--- src/rtl/bcd_pkg.sv ---
// Shared definitions for the BCD-to-binary converter: FSM states, digit
// geometry and the digit-validity helper used by the digit MAC.
package bcd_pkg;

    typedef enum logic [1:0] {
        ST_IDLE = 2'd0,
        ST_CONV = 2'd1,
        ST_DONE = 2'd2
    } state_t;

    localparam int BCD_DIGIT_W   = 4;
    localparam int BCD_MAX_DIGIT = 9;

    function automatic logic digit_invalid(input logic [BCD_DIGIT_W-1:0] digit);
        return digit > BCD_DIGIT_W'(BCD_MAX_DIGIT);
    endfunction

endpackage

--- src/rtl/bcd_digit_mac.sv ---
// One Horner step of decimal-to-binary conversion: acc*10 + digit, with a
// flag for digits outside 0..9. Purely combinational.
module bcd_digit_mac
    import bcd_pkg::*;
#(
    parameter int W = 8
) (
    input  logic [W-1:0]           acc,
    input  logic [BCD_DIGIT_W-1:0] digit,
    output logic [W-1:0]           acc_next,
    output logic                   invalid
);

    // x10 as shift-and-add; the result always fits in W bits for legal input
    assign acc_next = (acc << 3) + (acc << 1) + W'(digit);
    assign invalid  = digit_invalid(digit);

endmodule

--- src/rtl/bcd2binary.sv ---
// Sequential K-digit packed-BCD to binary converter: one digit per cycle,
// MSD first, result and invalid-digit flag registered on a one-cycle done.
module bcd2binary
    import bcd_pkg::*;
#(
    parameter int K = 2
) (
    input  logic                     clk,
    input  logic                     rst_n,
    input  logic                     start,
    input  logic [K*BCD_DIGIT_W-1:0] bcd,
    output logic                     busy,
    output logic                     done,
    output logic [K*BCD_DIGIT_W-1:0] bin,
    output logic                     err
);

    localparam int W     = K * BCD_DIGIT_W;
    localparam int CNT_W = (K > 1) ? $clog2(K) : 1;
    localparam logic [CNT_W-1:0] LAST_CNT = CNT_W'(K - 1);

    state_t           state;
    state_t           state_next;
    logic [W-1:0]     sreg;
    logic [W-1:0]     acc;
    logic [CNT_W-1:0] cnt;
    logic             invalid;

    logic [W-1:0]     mac_acc;
    logic             mac_invalid;

    bcd_digit_mac #(
        .W (W)
    ) u_mac (
        .acc      (acc),
        .digit    (sreg[W-1 -: BCD_DIGIT_W]),
        .acc_next (mac_acc),
        .invalid  (mac_invalid)
    );

    always_ff @(posedge clk or negedge rst_n) begin
        if (!rst_n) begin
            state <= ST_IDLE;
        end else begin
            // NOTE: non-blocking so every register samples pre-edge values.
            state <= state_next;
        end
    end

    always_comb begin
        // NOTE: default first so no path leaves state_next unassigned (no latch).
        state_next = state;
        case (state)
            ST_IDLE: if (start) state_next = ST_CONV;
            ST_CONV: if (cnt == LAST_CNT) state_next = ST_DONE;
            ST_DONE: state_next = ST_IDLE;
            default: state_next = ST_IDLE;
        endcase
    end

    // NOTE: datapath registers are all reset so an aborted conversion leaves
    // nothing behind that a later result could depend on.
    always_ff @(posedge clk or negedge rst_n) begin
        if (!rst_n) begin
            sreg    <= '0;
            acc     <= '0;
            cnt     <= '0;
            invalid <= 1'b0;
            bin     <= '0;
            err     <= 1'b0;
            done    <= 1'b0;
        end else begin
            done <= 1'b0;
            case (state)
                ST_IDLE: begin
                    if (start) begin
                        sreg    <= bcd;
                        acc     <= '0;
                        cnt     <= '0;
                        invalid <= 1'b0;
                    end
                end
                ST_CONV: begin
                    acc  <= mac_acc;
                    sreg <= sreg << BCD_DIGIT_W;
                    cnt  <= cnt + 1'b1;
                    if (mac_invalid) invalid <= 1'b1;
                end
                ST_DONE: begin
                    bin  <= invalid ? '0 : acc;
                    err  <= invalid;
                    done <= 1'b1;
                end
                default: ;
            endcase
        end
    end

    assign busy = (state == ST_CONV) || (state == ST_DONE);

endmodule

--- config.mk ---
export PLATFORM = ihp-sg13g2
export DESIGN_NAME = bcd2binary
export DESIGN_NICKNAME = d
export VERILOG_FILES = /design/src/rtl/bcd_pkg.sv /design/src/rtl/bcd_digit_mac.sv /design/src/rtl/bcd2binary.sv
export SDC_FILE = /design/constraint.sdc
export NUM_CORES = 1
export LEC_CHECK = 0
export ABC_AREA = 1
export BUFFER_PORTS_ARGS = -buffer_cell sg13g2_buf_2
export CAP_MARGIN = 20
export CORE_UTILIZATION = 45
export DETAILED_ROUTE_END_ITERATION = 8
export HOLD_SLACK_MARGIN = 0.12
export PLACE_DENSITY = 0.69
export SETUP_SLACK_MARGIN = 0.2
export SLEW_MARGIN = 20
export SYNTH_ARGS = -nofsm -noshare
export SYNTH_HDL_FRONTEND = slang
export SYNTH_SLANG_ARGS = --single-unit
--- constraint.sdc ---
create_clock -name clk -period 1 [get_ports clk]
set_input_delay 0.2 -clock clk [delete_from_list [all_inputs] [get_ports clk]]
set_output_delay 0.2 -clock clk [all_outputs]
set_load 0.02 [all_outputs]
# ---- Word-level counts from Yosys, hierarchy flattened
# Cells that the tools add are included.
dict set report word_totals {
  output_inout_bits 11
  register_bits 30
  inputBits 11
}
dict set report classes {
  n_reduce_logical 6
  magnitude_cmp 1
  add_sub_neg 3
  n_eq_ne 5
  n_mux 13
}
# op n
set op_table {}
lappend op_table {{case mux 8 bit (2 select lines)} 2}
lappend op_table {{two-way mux 8 bit} 3}
lappend op_table {{adder 8 x 4 -> 8 bit} 1}
lappend op_table {{adder 8 bit} 1}
lappend op_table {{inequality test 2 bit (second input constant)} 3}
lappend op_table {{greater-than comparator 4 bit (second input constant)} 1}
lappend op_table {{two-way mux 2 bit} 2}
lappend op_table {{case mux 1 bit (2 select lines)} 2}
lappend op_table {{case mux 2 bit (2 select lines)} 1}
lappend op_table {{AND reduction 2 bit} 2}
lappend op_table {{two-way mux 1 bit} 3}
lappend op_table {{AND reduction 3 bit} 1}
lappend op_table {{== test 2 x 1 -> 1 bit (second input constant)} 1}
lappend op_table {{== test 2 bit (second input constant)} 1}
lappend op_table {{zero test 2 bit} 1}
lappend op_table {{nonzero test 2 bit} 1}
lappend op_table {{adder 1 bit (second input constant)} 1}
lappend op_table {{logical OR 1 bit} 1}

# ---- Longest topological paths before layout
# Gate-level depths: netlist (run 1).
dict set report logic_depth {
  word_depth 3
  mapped_depth 14
  mapped_depth_nobuf 14
}

# ---- By module
# From an unflattened synthesis (run 1), not the netlist that was laid out.
dict set report unflattened {
  hier_cells 182
  area_unflattened_um2 2805.1
}
# mod area_each_um2 cells_per_inst instances
set modules_own_cells {}
lappend modules_own_cells {bcd2binary 2280.7 132 1}
lappend modules_own_cells {bcd_digit_mac 524.4 50 1}

# ---- Least setup slack after synthesis (run 1)
# No wires, ideal clock.
dict set report synth_timing {
  kind {flip-flop to flip-flop}
  from {register acc[2]}
  to {register acc[7]}
  t_arrival_ns 0.942
  required_time_ns 0.883
  stages_incl_launch_ff 12
  n_path_buf 0
  path_slack_ns -0.059
  cell_sequence {dfrbpq_1 -> inv_4 -> o21ai_1 -> xnor2_1 -> nand2_2 -> nand2_2 -> nand2_2 -> nand2_2 -> nand2_2 -> nand3_1 -> nand3_1 -> nand2_1}
}
dict set report synth_between {
  elab_chain_cells 3
}
# element line_no
set synth_lines {}
lappend synth_lines {{start: declaration} bcd2binary.sv:25} ;# logic [W-1:0] acc;
lappend synth_lines {{start signal: assignment} bcd2binary.sv:84} ;# acc <= mac_acc;
lappend synth_lines {{adder 8 bit} bcd_digit_mac.sv:15} ;# assign acc_next = (acc << 3) + (acc << 1) + W'(digit);
lappend synth_lines {{adder 8 x 4 -> 8 bit} bcd_digit_mac.sv:15}
lappend synth_lines {{case mux 8 bit (2 select lines)} bcd2binary.sv:74} ;# case (state)
# Every way passes these cells.
# A chain may end at the register's enable or synchronous reset.

# ---- Final worst setup path (run 1)
dict set report layout_timing {
  from {register acc[0]}
  to {register acc[7]}
}
# The elaborated chain is that of the path after synthesis.

==> results.py, run 1 <==
metrics = {
    "run_status": {
        "run_status": "finished with violations",
        "failing_checks": "negative setup slack",
    },
    "setup_path": {
        "critical_path_capture_point_type": "register",
        "cp_common_cell": "nand2_2",
        "cpPeakStageDelay_ns": 0.22,
        "setup.worst_path.start_class": "register",
        "setup.worst_path.class": "reg -> reg",
        "crit_fanout": 5,
        "worst_path_required_time_ns": 1.10,
        "critPathSlowestCell": "dfrbpq_2",
        "arrival_ns": 1.26,
        "path_cells": "nor2_2, o21ai_1, xnor2_1, nand2_2, nand2_2, nand2_2, nand2_2, nand2_2, nand2_2, nand2_2, nand3_1, nand2_1",
    },
    "floorplan": {
        "die_area_um2": 12500,
        "floorplan.tapcells": 0,
        "core_region_area_um2": 5770,
        "initial_utilization_pct": 46.3,
        "design.portCount": 22,
        "chipWidth_um": 112,
        "die_height_um": 112,
        "row_count": 20,
    },
    "final_layout": {
        "mostFrequentLayoutCells": "40 x buf_1, 34 x buf_2, 31 x o21ai_1, 30 x nand2_1, 24 x dfrbpq_1",
        "layout-area-overhead-vs-synth_pct": 37.3,
        "finalNetCount": 266,
        "layout-drive-gt1-share_pct": 34.2,
        "final-seq-area_um2": 1480,
        "multi_input_area_um2": 1070,
        "insertedDiodeCount": 0,
        "mostFrequentLayoutCell": "buf_1",
        "fillers": 322,
    },
    "timing": {
        "final.hold.worst_slack_ns": 0.146,
        "grt_setup_unrepaired": "true",
        "final_min_period_over_clock_period_pct": 116,
        "worst_pin_slew_ns": 0.240,
        "worst_clock_skew_ns": 0.0104,
        "max_fanout_violation_count": 0,
        "setup-violations-final": 4,
        "worst_slack_ns": -0.157,
        "timing.max_slew.rel_slack_pct": 90.4,
        "timing_max_transition_violations_final": 0,
        "max_freq_mhz": 864,
        "final-hold-violation-count": 0,
        "finalCriticalPeriod_ns": 1.16,
    },
    "placement": {
        "place_worst_setup_slack_ns": -0.109,
        "portBuffers": 21,
        "hpwlAfterDp_mm": 3.81,
        "routabilityCongestion": 0.514,
    },
    "clocking": {
        "clock-root-buffer": "buf_4",
        "tritoncts": "built",
        "clk-insertion-delay-late_ns": 0.22,
        "cts_max_path_buffers": 2,
        "ctsHtreeMaxLevel": 3,
        "ctsHoldBuffers": 0,
        "clkSlewWorstSetupHoldPaths_ns": 0.04,
        "cts_inserted_buffers": 9,
        "clkSinkCount": 30,
    },
    "flow_run": {
        "max_cap_violations": 0,
    },
    "yosys": {
        "synth.cell_area_um2": 2670,
        "postSynthNetCount": 180,
        "postSynthAreaPerCell_um2": 15.8,
        "synth_sequential_area_ratio_pct": 55.1,
        "synth_xor_xnor_area_share_pct": 5.98,
        "post_synthesis_compound_gate_area_fraction_pct": 14.5,
        "mux_cell_area_share_after_synthesis_pct": 0,
        "synth_cells": 169,
        "synth-simple-area-share_pct": 17.7,
        "postSynthRegisterBits": 30,
        "largest_family_of_logic_cells_by_synthesized_area": "simple AND/OR/NAND/NOR gates",
        "post_synth_num_cell_types": 20,
        "yosys_warnings": 1,
    },
    "global_routing": {
        "number_of_global_route_vias_before_repair": 1396,
        "grt_max_degree": 9,
        "track_usage_pct": 6.58,
        "globalRouteOverflowTotal": 0,
        "global_route_wire_length_before_repair_mm": 8.82,
        "antenna_found_initial": 0,
    },
    "power_and_ir_drop": {
        "clockPowerShare_pct": 11.9,
        "comb_power_share_pct": 44.0,
        "cellPowerDensity_nw_per_um2": 1610,
        "power.switching_fraction_pct": 31.6,
        "internal_power_uw": 4030,
        "reg_power_share_pct": 44.1,
        "largest_vdd_supply_drop_v": 0.00941,
        "power_leakage_uw": 0.152,
        "power.switching_uw": 1860,
    },
    "route": {
        "drt_wl_total_mm": 5.39,
        "vias": 1400,
        "drt-initial-drc-count": 97,
        "avgRoutedWirePerCell_um": 20.7,
        "detail_route.first_pass.iterations": 4,
        "avgViaCountPerCell": 5.38,
        "drt.antenna.violating_nets": 0,
        "route.detailed.drc": 0,
    },
    "min_path": {
        "hold_path.class": "in -> reg",
    },
}
==> Yosys cell counts, drive strengths merged <==
| library cell | number | area share, % |
|---|---|---|
| o21ai | 31 | 11 |
| nand2 | 42 | 12 |
| nor2 | 6 | 1.8 |
| a21o | 1 | 0.48 |
| xor2 | 3 | 1.6 |
| a22oi | 4 | 1.6 |
| inv | 26 | 5.6 |
| a21oi | 5 | 1.9 |
| dfrbpq | 30 | 55 |
| nand3 | 5 | 1.7 |
| nand2b | 5 | 1.9 |
| buf | 3 | 1.1 |
| xnor2 | 8 | 4.4 |
==> logic make-up after synthesis <==
group / count (synthesis)
AOI/OAI and AO/OA: 41
xor gates and xnor gates: 11
buffers and inverters: 29
DFF: 30
and+or+nand+nor: 58
==> critical path, delay by kind of cell (launching register included) <==
kind / cells / cell delay (ns)
AND/OR/NAND/NOR: 10 / 0.50
flip-flops: 1 / 0.22
XOR/XNOR: 1 / 0.17
AO/OA/AOI/OAI: 1 / 0.15
==> repair_timing <==
| item | CTS | global route |
|---|---|---|
| setup buffers | 17 | 3 |
| resized for setup | 36 | 17 |
| endpoints found under the setup margin | 28 | 30 |
| hold endpoints to repair | 0 | 0 |
| pin swaps | 12 | 17 |
==> sequential cells by signal, indices dropped and copies added (netlist names) <==
register  count
cnt           1
sreg          8
acc           8
state         2
err           1
invalid       1
done          1
bin           8
==> through the flow <==
step                std cells  area (µm²)  utilization (%)  power (µW)  TNS, ns
floorplan                 169        2680                -        3770  -0.0280
global route              260        3670             63.5        6270   -0.882
detailed placement        224        3110             54.0        4490   -0.189
CTS                       257        3560             61.7        5630   -0.205
finish                    260        3670             63.5        5880   -0.514
global placement          224        3110             54.0        4410  -0.0213
==> power by group through the flow <==
stage / Clock, µW / Combinational [µW] / Sequential (µW)
detailed placement: 0 / 1890 / 2600
finish: 701 / 2590 / 2590
floorplan: 0 / 1100 / 2670
CTS: 713 / 2320 / 2590
global route: 766 / 2870 / 2630
global placement: 0 / 1840 / 2580
==> metal layers <==
layer | track usage, % | wire [µm] | vias up
Metal4 | 0.232 | 271 | 0
Metal5 | 0 | 0 | -
Metal3 | 9.25 | 2120 | 49
Metal1 | - | - | 738
Metal2 | 18.0 | 3000 | 613
==> area by class of cell <==
class | count | area share (%)
clock inverters | 2 | 0.297
clock buffers | 14 | 4.55
flip-flops and latches | 30 | 40.4
repair buffers | 78 | 20.9
inverters | 26 | 4.55
multi-input cells | 110 | 29.3
==> final timing paths <==
kind | to | slack [ns] | depth (start not counted) | startpoint
hold / removal | sreg[0] | 0.15 | 3 | bcd[0]
hold reg to reg | bin[2] | 0.29 | 2 | bin[2]
min in group asynchronous | cnt | 0.19 | 1 | rst_n
max in group asynchronous | sreg[6] | 0.50 | 2 | rst_n
setup reg to reg | acc[7] | -0.16 | 12 | acc[0]
setup / recovery | acc[7] | -0.16 | 12 | acc[0]
(Power assumes the default switching activity.)
==> run 2, diff against run 1 <==
Settings changed: ABC_AREA 1 to default, BUFFER_PORTS_ARGS -buffer_cell sg13g2_buf_2 to default, DONT_BUFFER_PORTS from default to 1, PLACE_DENSITY 0.69 to default.
==> run 2 against run 1 <==
  * The flow still finishes with violations (negative setup slack)
  * Global-route usage is essentially flat
  * Synthesized cell count rose by 23%
  * Final area rose by 13%
  * Maximum frequency is 2.7% higher
  * Critical path type unchanged
  * Largest cell class is now multi-input combinational cells
  * Largest power group unchanged
==> results.py, run 2 <==
metrics = {
    "yosys": {
        "postSynthNetCount": 219,
        "synthDominantAreaCellType": "dfrbpq_1",
        "post_synth_num_cell_types": 29,
        "synth_top_area_share_pct": 45.4,
        "synth.area.top_cells": "dfrbpq_1 45%, o21ai_1 9.3%, nand2_1 8.5%, a22oi_1 4.7%, xnor2_1 3.6%",
        "yosys_warnings": 1,
        "synth_xor_xnor_area_share_pct": 4.93,
        "synth_sequential_area_ratio_pct": 45.4,
        "synth-simple-area-share_pct": 18.4,
        "synth.cell_area_um2": 3240,
        "synth_ff_type": "dfrbpq_1",
        "postSynthRegisterBits": 30,
        "synth.cells.most_frequent": "38 x nand2_1, 33 x o21ai_1, 30 x dfrbpq_1, 14 x a22oi_1, 14 x nor2_1",
        "synth_cells": 208,
        "mux_cell_area_share_after_synthesis_pct": 1.68,
        "largest_family_of_logic_cells_by_synthesized_area": "compound AO/OA/AOI/OAI gates",
        "post_synthesis_compound_gate_area_fraction_pct": 21.0,
        "synth.most_common_cell": "nand2_1",
        "postSynthAreaPerCell_um2": 15.6,
    },
    "power_and_ir_drop": {
        "cellPowerDensity_nw_per_um2": 1430,
        "fin_total_pwr_uw": 5930,
        "largest_vdd_supply_drop_v": 0.0141,
        "power_leakage_uw": 0.208,
    },
    "final_layout": {
        "finish.utilization_pct": 58.8,
        "layout-area-overhead-vs-synth_pct": 27.7,
        "fin_area_um2": 4130,
        "biggestRegsByFlops": "acc (8), bin (8), sreg (8)",
        "insertedDiodeCount": 0,
        "finalNetCount": 296,
        "mostFrequentLayoutCell": "buf_1",
        "mostFrequentLayoutCells": "53 x buf_1, 35 x nand2_1, 33 x o21ai_1, 21 x dfrbpq_1, 16 x buf_2",
        "layout-drive-gt1-share_pct": 21.4,
    },
    "clocking": {
        "cts_inserted_buffers": 9,
        "cts_max_path_buffers": 2,
        "clk-insertion-delay-late_ns": 0.22,
        "tritoncts": "built",
        "clkSinkCount": 30,
        "clock-root-buffer": "buf_4",
        "clkSlewWorstSetupHoldPaths_ns": 0.04,
        "ctsHoldBuffers": 6,
        "ctsHtreeMaxLevel": 3,
    },
    "route": {
        "vias": 1743,
        "avgRoutedWirePerCell_um": 23.0,
        "drt_wl_total_mm": 6.66,
        "routed-wl-metal4_um": 116,
        "drt-initial-drc-count": 121,
        "detail_route.first_pass.iterations": 4,
        "avgViaCountPerCell": 6.01,
        "metal3_wirelength_mm": 2.61,
        "route.detailed.drc": 0,
        "drt.antenna.violating_nets": 0,
        "wl_metal2_mm": 3.94,
    },
    "timing": {
        "finalCriticalPeriod_ns": 1.13,
        "timing_max_transition_violations_final": 0,
        "worst_clock_skew_ns": 0.00677,
        "worst_slack_ns": -0.127,
        "max_fanout_violation_count": 0,
        "final.hold.worst_slack_ns": 0.0743,
        "grt_setup_unrepaired": "true",
        "setup_tns_ns": -0.318,
        "worst_pin_slew_ns": 0.177,
        "timing.max_slew.rel_slack_pct": 92.9,
        "setup-violations-final": 3,
        "final-hold-violation-count": 0,
        "max_freq_mhz": 887,
        "final_min_period_over_clock_period_pct": 113,
    },
    "run_status": {
        "failing_checks": "negative setup slack",
        "run_status": "finished with violations",
    },
    "placement": {
        "portBuffers": 0,
        "routabilityCongestion": 0.480,
        "hpwlAfterDp_mm": 4.29,
        "detailed_place.area_um2": 3450,
    },
    "global_routing": {
        "globalRouteOverflowTotal": 0,
        "use_metal3_pct": 9.67,
        "global_route.usage.metal4_pct": 0,
        "number_of_global_route_vias_before_repair": 1754,
        "antenna_found_initial": 0,
        "track_usage_pct": 6.62,
        "grt-busiest-layer": "Metal2",
        "grt_max_degree": 31,
        "global_route_wire_length_before_repair_mm": 10.6,
        "gr_layer_usage_metal2_pct": 17.8,
    },
    "floorplan": {
        "initial_utilization_pct": 46.1,
        "core_region_area_um2": 7030,
        "floorplan.tapcells": 0,
        "die_height_um": 120,
        "die_area_um2": 14400,
        "design.portCount": 22,
        "row_count": 22,
        "chipWidth_um": 120,
    },
    "setup_path": {
        "path_cells": "a21oi_1, a21o_1, a221oi_1, a221oi_1, buf_2, a21o_1, o21ai_1",
        "critical_path_cell_count": 7,
        "critical_path_capture_point_type": "register",
        "critical_path_buf_inv_count": 1,
        "critical_path.top_delay_family": "compound AO/OA/AOI/OAI gates",
        "crit_fanout": 8,
        "arrival_ns": 1.22,
        "setup.worst_path.start_class": "register",
        "worstRegToRegCells": 7,
        "worst_path_required_time_ns": 1.10,
        "critPathSlowestCell": "dfrbpq_2",
        "setup.worst_path.class": "reg -> reg",
        "cpPeakStageDelay_ns": 0.22,
    },
    "min_path": {
        "hold_path.class": "in -> async",
    },
    "flow_run": {
        "max_cap_violations": 0,
    },
}
-- run 2: kinds of logic after synthesis --
kind of cell,after synthesis
compound gates,66
xor+xnor,11
buf+inv,23
flops,30
mux,3
simple gates,75
-- run 2: what timing repair did --
item | 4_1_cts | 5_1_grt
endpoints found under the hold margin | 36 | 30
resized for setup | 16 | 30
setup buffers | 11 | 9
pin swaps | 13 | 12
endpoints found under the setup margin | 22 | 28
-- run 2: path summary, 6_finish.rpt --
path                            slack [ns]      end    from
worst max-delay path                 -0.13   acc[7]  acc[1]
min in group clk                      0.15  sreg[7]  bcd[7]
worst min-delay path                  0.07   bin[5]   rst_n
worst max register to register       -0.13   acc[7]  acc[1]
worst min register to register        0.30      cnt     cnt
max in group asynchronous             0.89   acc[2]   rst_n
-- run 2: cell type report --
cell class	count	area (µm²)
sequential	30	1490
timing repair buffer	81	876
multi-input combinational	155	1550
clock inverter	2	10.9
clock buffer	14	167
inverter	8	43.5
fill	377	2890
-- run 2: per-stage QoR --
stage | cells | worst slack [ns]
after floorplan | 208 | -0.0448
after global placement | 248 | -0.0604
after detailed placement | 248 | -0.109
after CTS | 281 | -0.0878
after global routing | 290 | -0.218
final | 290 | -0.127
-- run 2: metal layers --
metal   vias up  part of all wire [%]
Metal1      896                     -
Metal2      818                    59
Metal3       29                    39
Metal4        0                   1.7
Metal5        -                     0
-- run 2: report_power, final --
group,internal (µW),total [µW],switching [µW]
Combinational,1300,2530,1230
Clock,391,709,318
Sequential,2330,2690,355
Total,4020,5930,1900
==> run 3, diff against run 2 <==
Settings changed: TNS_END_PERCENT from default to 1.
==> run 3 against run 2 <==
  * The run still ends with negative setup slack unresolved
  * Hold slack got worse by 0.00099 ns
  * Utilization decreased by 4.3 points
  * First-iteration DRC count decreased by 17%
  * Count of clock-buffer cells in the layout decreased by 1
  * Clock power decreased by 3.8%
  * Worst setup slack improved by 0.0026 ns
  * Critical path type unchanged
  * Critical endpoint unchanged
  * Highest routed layer unchanged
==> results.py, run 3 (synthesis gave the netlist of run 2 again) <==
metrics = {
    "floorplan": {
        "die_area_um2": 14400,
        "row_count": 22,
        "floorplan.tapcells": 0,
        "die_height_um": 120,
        "initial_utilization_pct": 46.1,
        "design.portCount": 22,
        "chipWidth_um": 120,
        "core_region_area_um2": 7030,
    },
    "global_routing": {
        "antenna_found_initial": 0,
        "track_usage_pct": 6.17,
        "globalRouteOverflowTotal": 0,
        "number_of_global_route_vias_before_repair": 1645,
        "grt_max_degree": 31,
        "global_route_wire_length_before_repair_mm": 9.71,
    },
    "setup_path": {
        "crit_fanout": 8,
        "critical_path_capture_point_type": "register",
        "setup.worst_path.class": "reg -> reg",
        "setup.worst_path.start_class": "register",
        "worst_path_required_time_ns": 1.10,
        "arrival_ns": 1.22,
    },
    "route": {
        "drt.antenna.violating_nets": 0,
        "route.detailed.drc": 0,
        "wl_metal2_mm": 3.14,
        "avgRoutedWirePerCell_um": 20.8,
        "routed-wl-metal4_um": 140,
        "detail_route.first_pass.iterations": 4,
        "vias": 1613,
        "metal3_wirelength_mm": 2.56,
        "avgViaCountPerCell": 5.74,
        "drt-initial-drc-count": 100,
        "drt_wl_total_mm": 5.83,
    },
    "timing": {
        "grt_setup_unrepaired": "true",
        "worst_clock_skew_ns": 0.00540,
        "final-hold-violation-count": 0,
        "final_min_period_over_clock_period_pct": 112,
        "max_fanout_violation_count": 0,
        "setup_tns_ns": -0.284,
        "max_freq_mhz": 889,
        "worst_slack_ns": -0.124,
        "timing.max_slew.rel_slack_pct": 88.4,
        "final.hold.worst_slack_ns": 0.0733,
        "worst_pin_slew_ns": 0.290,
        "finalCriticalPeriod_ns": 1.12,
        "setup-violations-final": 3,
        "timing_max_transition_violations_final": 0,
    },
    "min_path": {
        "hold_path.class": "in -> async",
    },
    "clocking": {
        "ctsHtreeMaxLevel": 3,
        "cts_inserted_buffers": 9,
        "clkSlewWorstSetupHoldPaths_ns": 0.04,
        "clock-root-buffer": "buf_4",
        "clkSinkCount": 30,
        "tritoncts": "built",
        "clk-insertion-delay-late_ns": 0.22,
        "cts_max_path_buffers": 2,
    },
    "placement": {
        "portBuffers": 0,
        "placed_cells_incl_taps": 257,
        "routabilityCongestion": 0.510,
        "place_worst_setup_slack_ns": -0.172,
        "hpwlAfterDp_mm": 4.29,
    },
    "final_layout": {
        "stdcell_count": 281,
        "layout-area-overhead-vs-synth_pct": 18.4,
        "mostFrequentLayoutCell": "buf_1",
        "mostFrequentLayoutCells": "55 x buf_1, 34 x nand2_1, 33 x o21ai_1, 21 x dfrbpq_1, 17 x buf_2",
        "layout-drive-gt1-share_pct": 16.4,
        "biggestRegsByFlops": "acc (8), bin (8), sreg (8)",
        "finalNetCount": 288,
        "insertedDiodeCount": 0,
    },
    "power_and_ir_drop": {
        "power_leakage_uw": 0.220,
        "largest_vdd_supply_drop_v": 0.00970,
        "cellPowerDensity_nw_per_um2": 1410,
    },
    "run_status": {
        "failing_checks": "negative setup slack",
        "run_status": "finished with violations",
    },
    "flow_run": {
        "max_cap_violations": 0,
    },
}
-- run 3: changes by cell type in the layout (fill, tap and decap cells not counted), moves of 3 or more --
| cell | change |
|---|---|
| buf_8 | -6 |
| nor2_1 | +3 |
| nor2_2 | -3 |
| nor2b_1 | +3 |
| nor2b_2 | -3 |
-- run 3: report_power, final --
group          total, µW  switching, µW  internal (µW)
registers           2690            357           2330
logic               2040           1060            978
clock network        682            302            379
total               5410           1720           3690
-- run 3: through the flow --
step	instance area (µm²)	util, %	power, µW
finish	3830	54.5	5410
global route	3830	54.5	5810
CTS	3770	53.6	5350
detailed placement	3490	49.7	4580
global placement	3490	49.7	4550
floorplan	3250	-	4070
-- run 3: what timing repair did --
item                                    4_1_cts  5_1_grt
pin swaps                                     3        8
setup buffers                                 4        1
gates resized for setup                       9       12
endpoints found under the setup margin       25       27
endpoints found under the hold margin        33       31
hold buffers                                  3        1
-- run 3: final timing paths --
path / from / end / slack (ns) / cells after the start
max in group asynchronous: rst_n / bin[4] / 0.90 / 0
worst max register to register: acc[1] / acc[7] / -0.12 / 7
min in group clk: bcd[7] / sreg[7] / 0.13 / 2
worst max-delay path: acc[1] / acc[7] / -0.12 / 7
worst min register to register: cnt / state[1] / 0.31 / 2
worst min-delay path: rst_n / state[0] / 0.07 / 0
-- run 3: final cells by class --
type | count | area, µm²
clock buffer | 13 | 160
multi-input combinational | 155 | 1520
inverter | 8 | 43.5
fill | 397 | 3190
timing repair buffer | 73 | 613
clock inverter | 2 | 10.9
sequential | 30 | 1490
-- run 3: worst max-delay path, cell delays in order, from the launching register on --
cell	delay (ns)
dfrbpq_2	0.23
o21ai_1	0.09
a21o_1	0.13
a221oi_1	0.12
a221oi_1	0.10
buf_2	0.11
a221oi_1	0.12
o21ai_1	0.10
-- run 3: metal layers --
layer   vias up  global-route usage (%)  share of wire [%]
Metal1      879                       -                  -
Metal2      713                    16.0                 54
Metal3       21                    9.41                 44
Metal4        0                  0.0998                2.4
Metal5        -                       0                  0
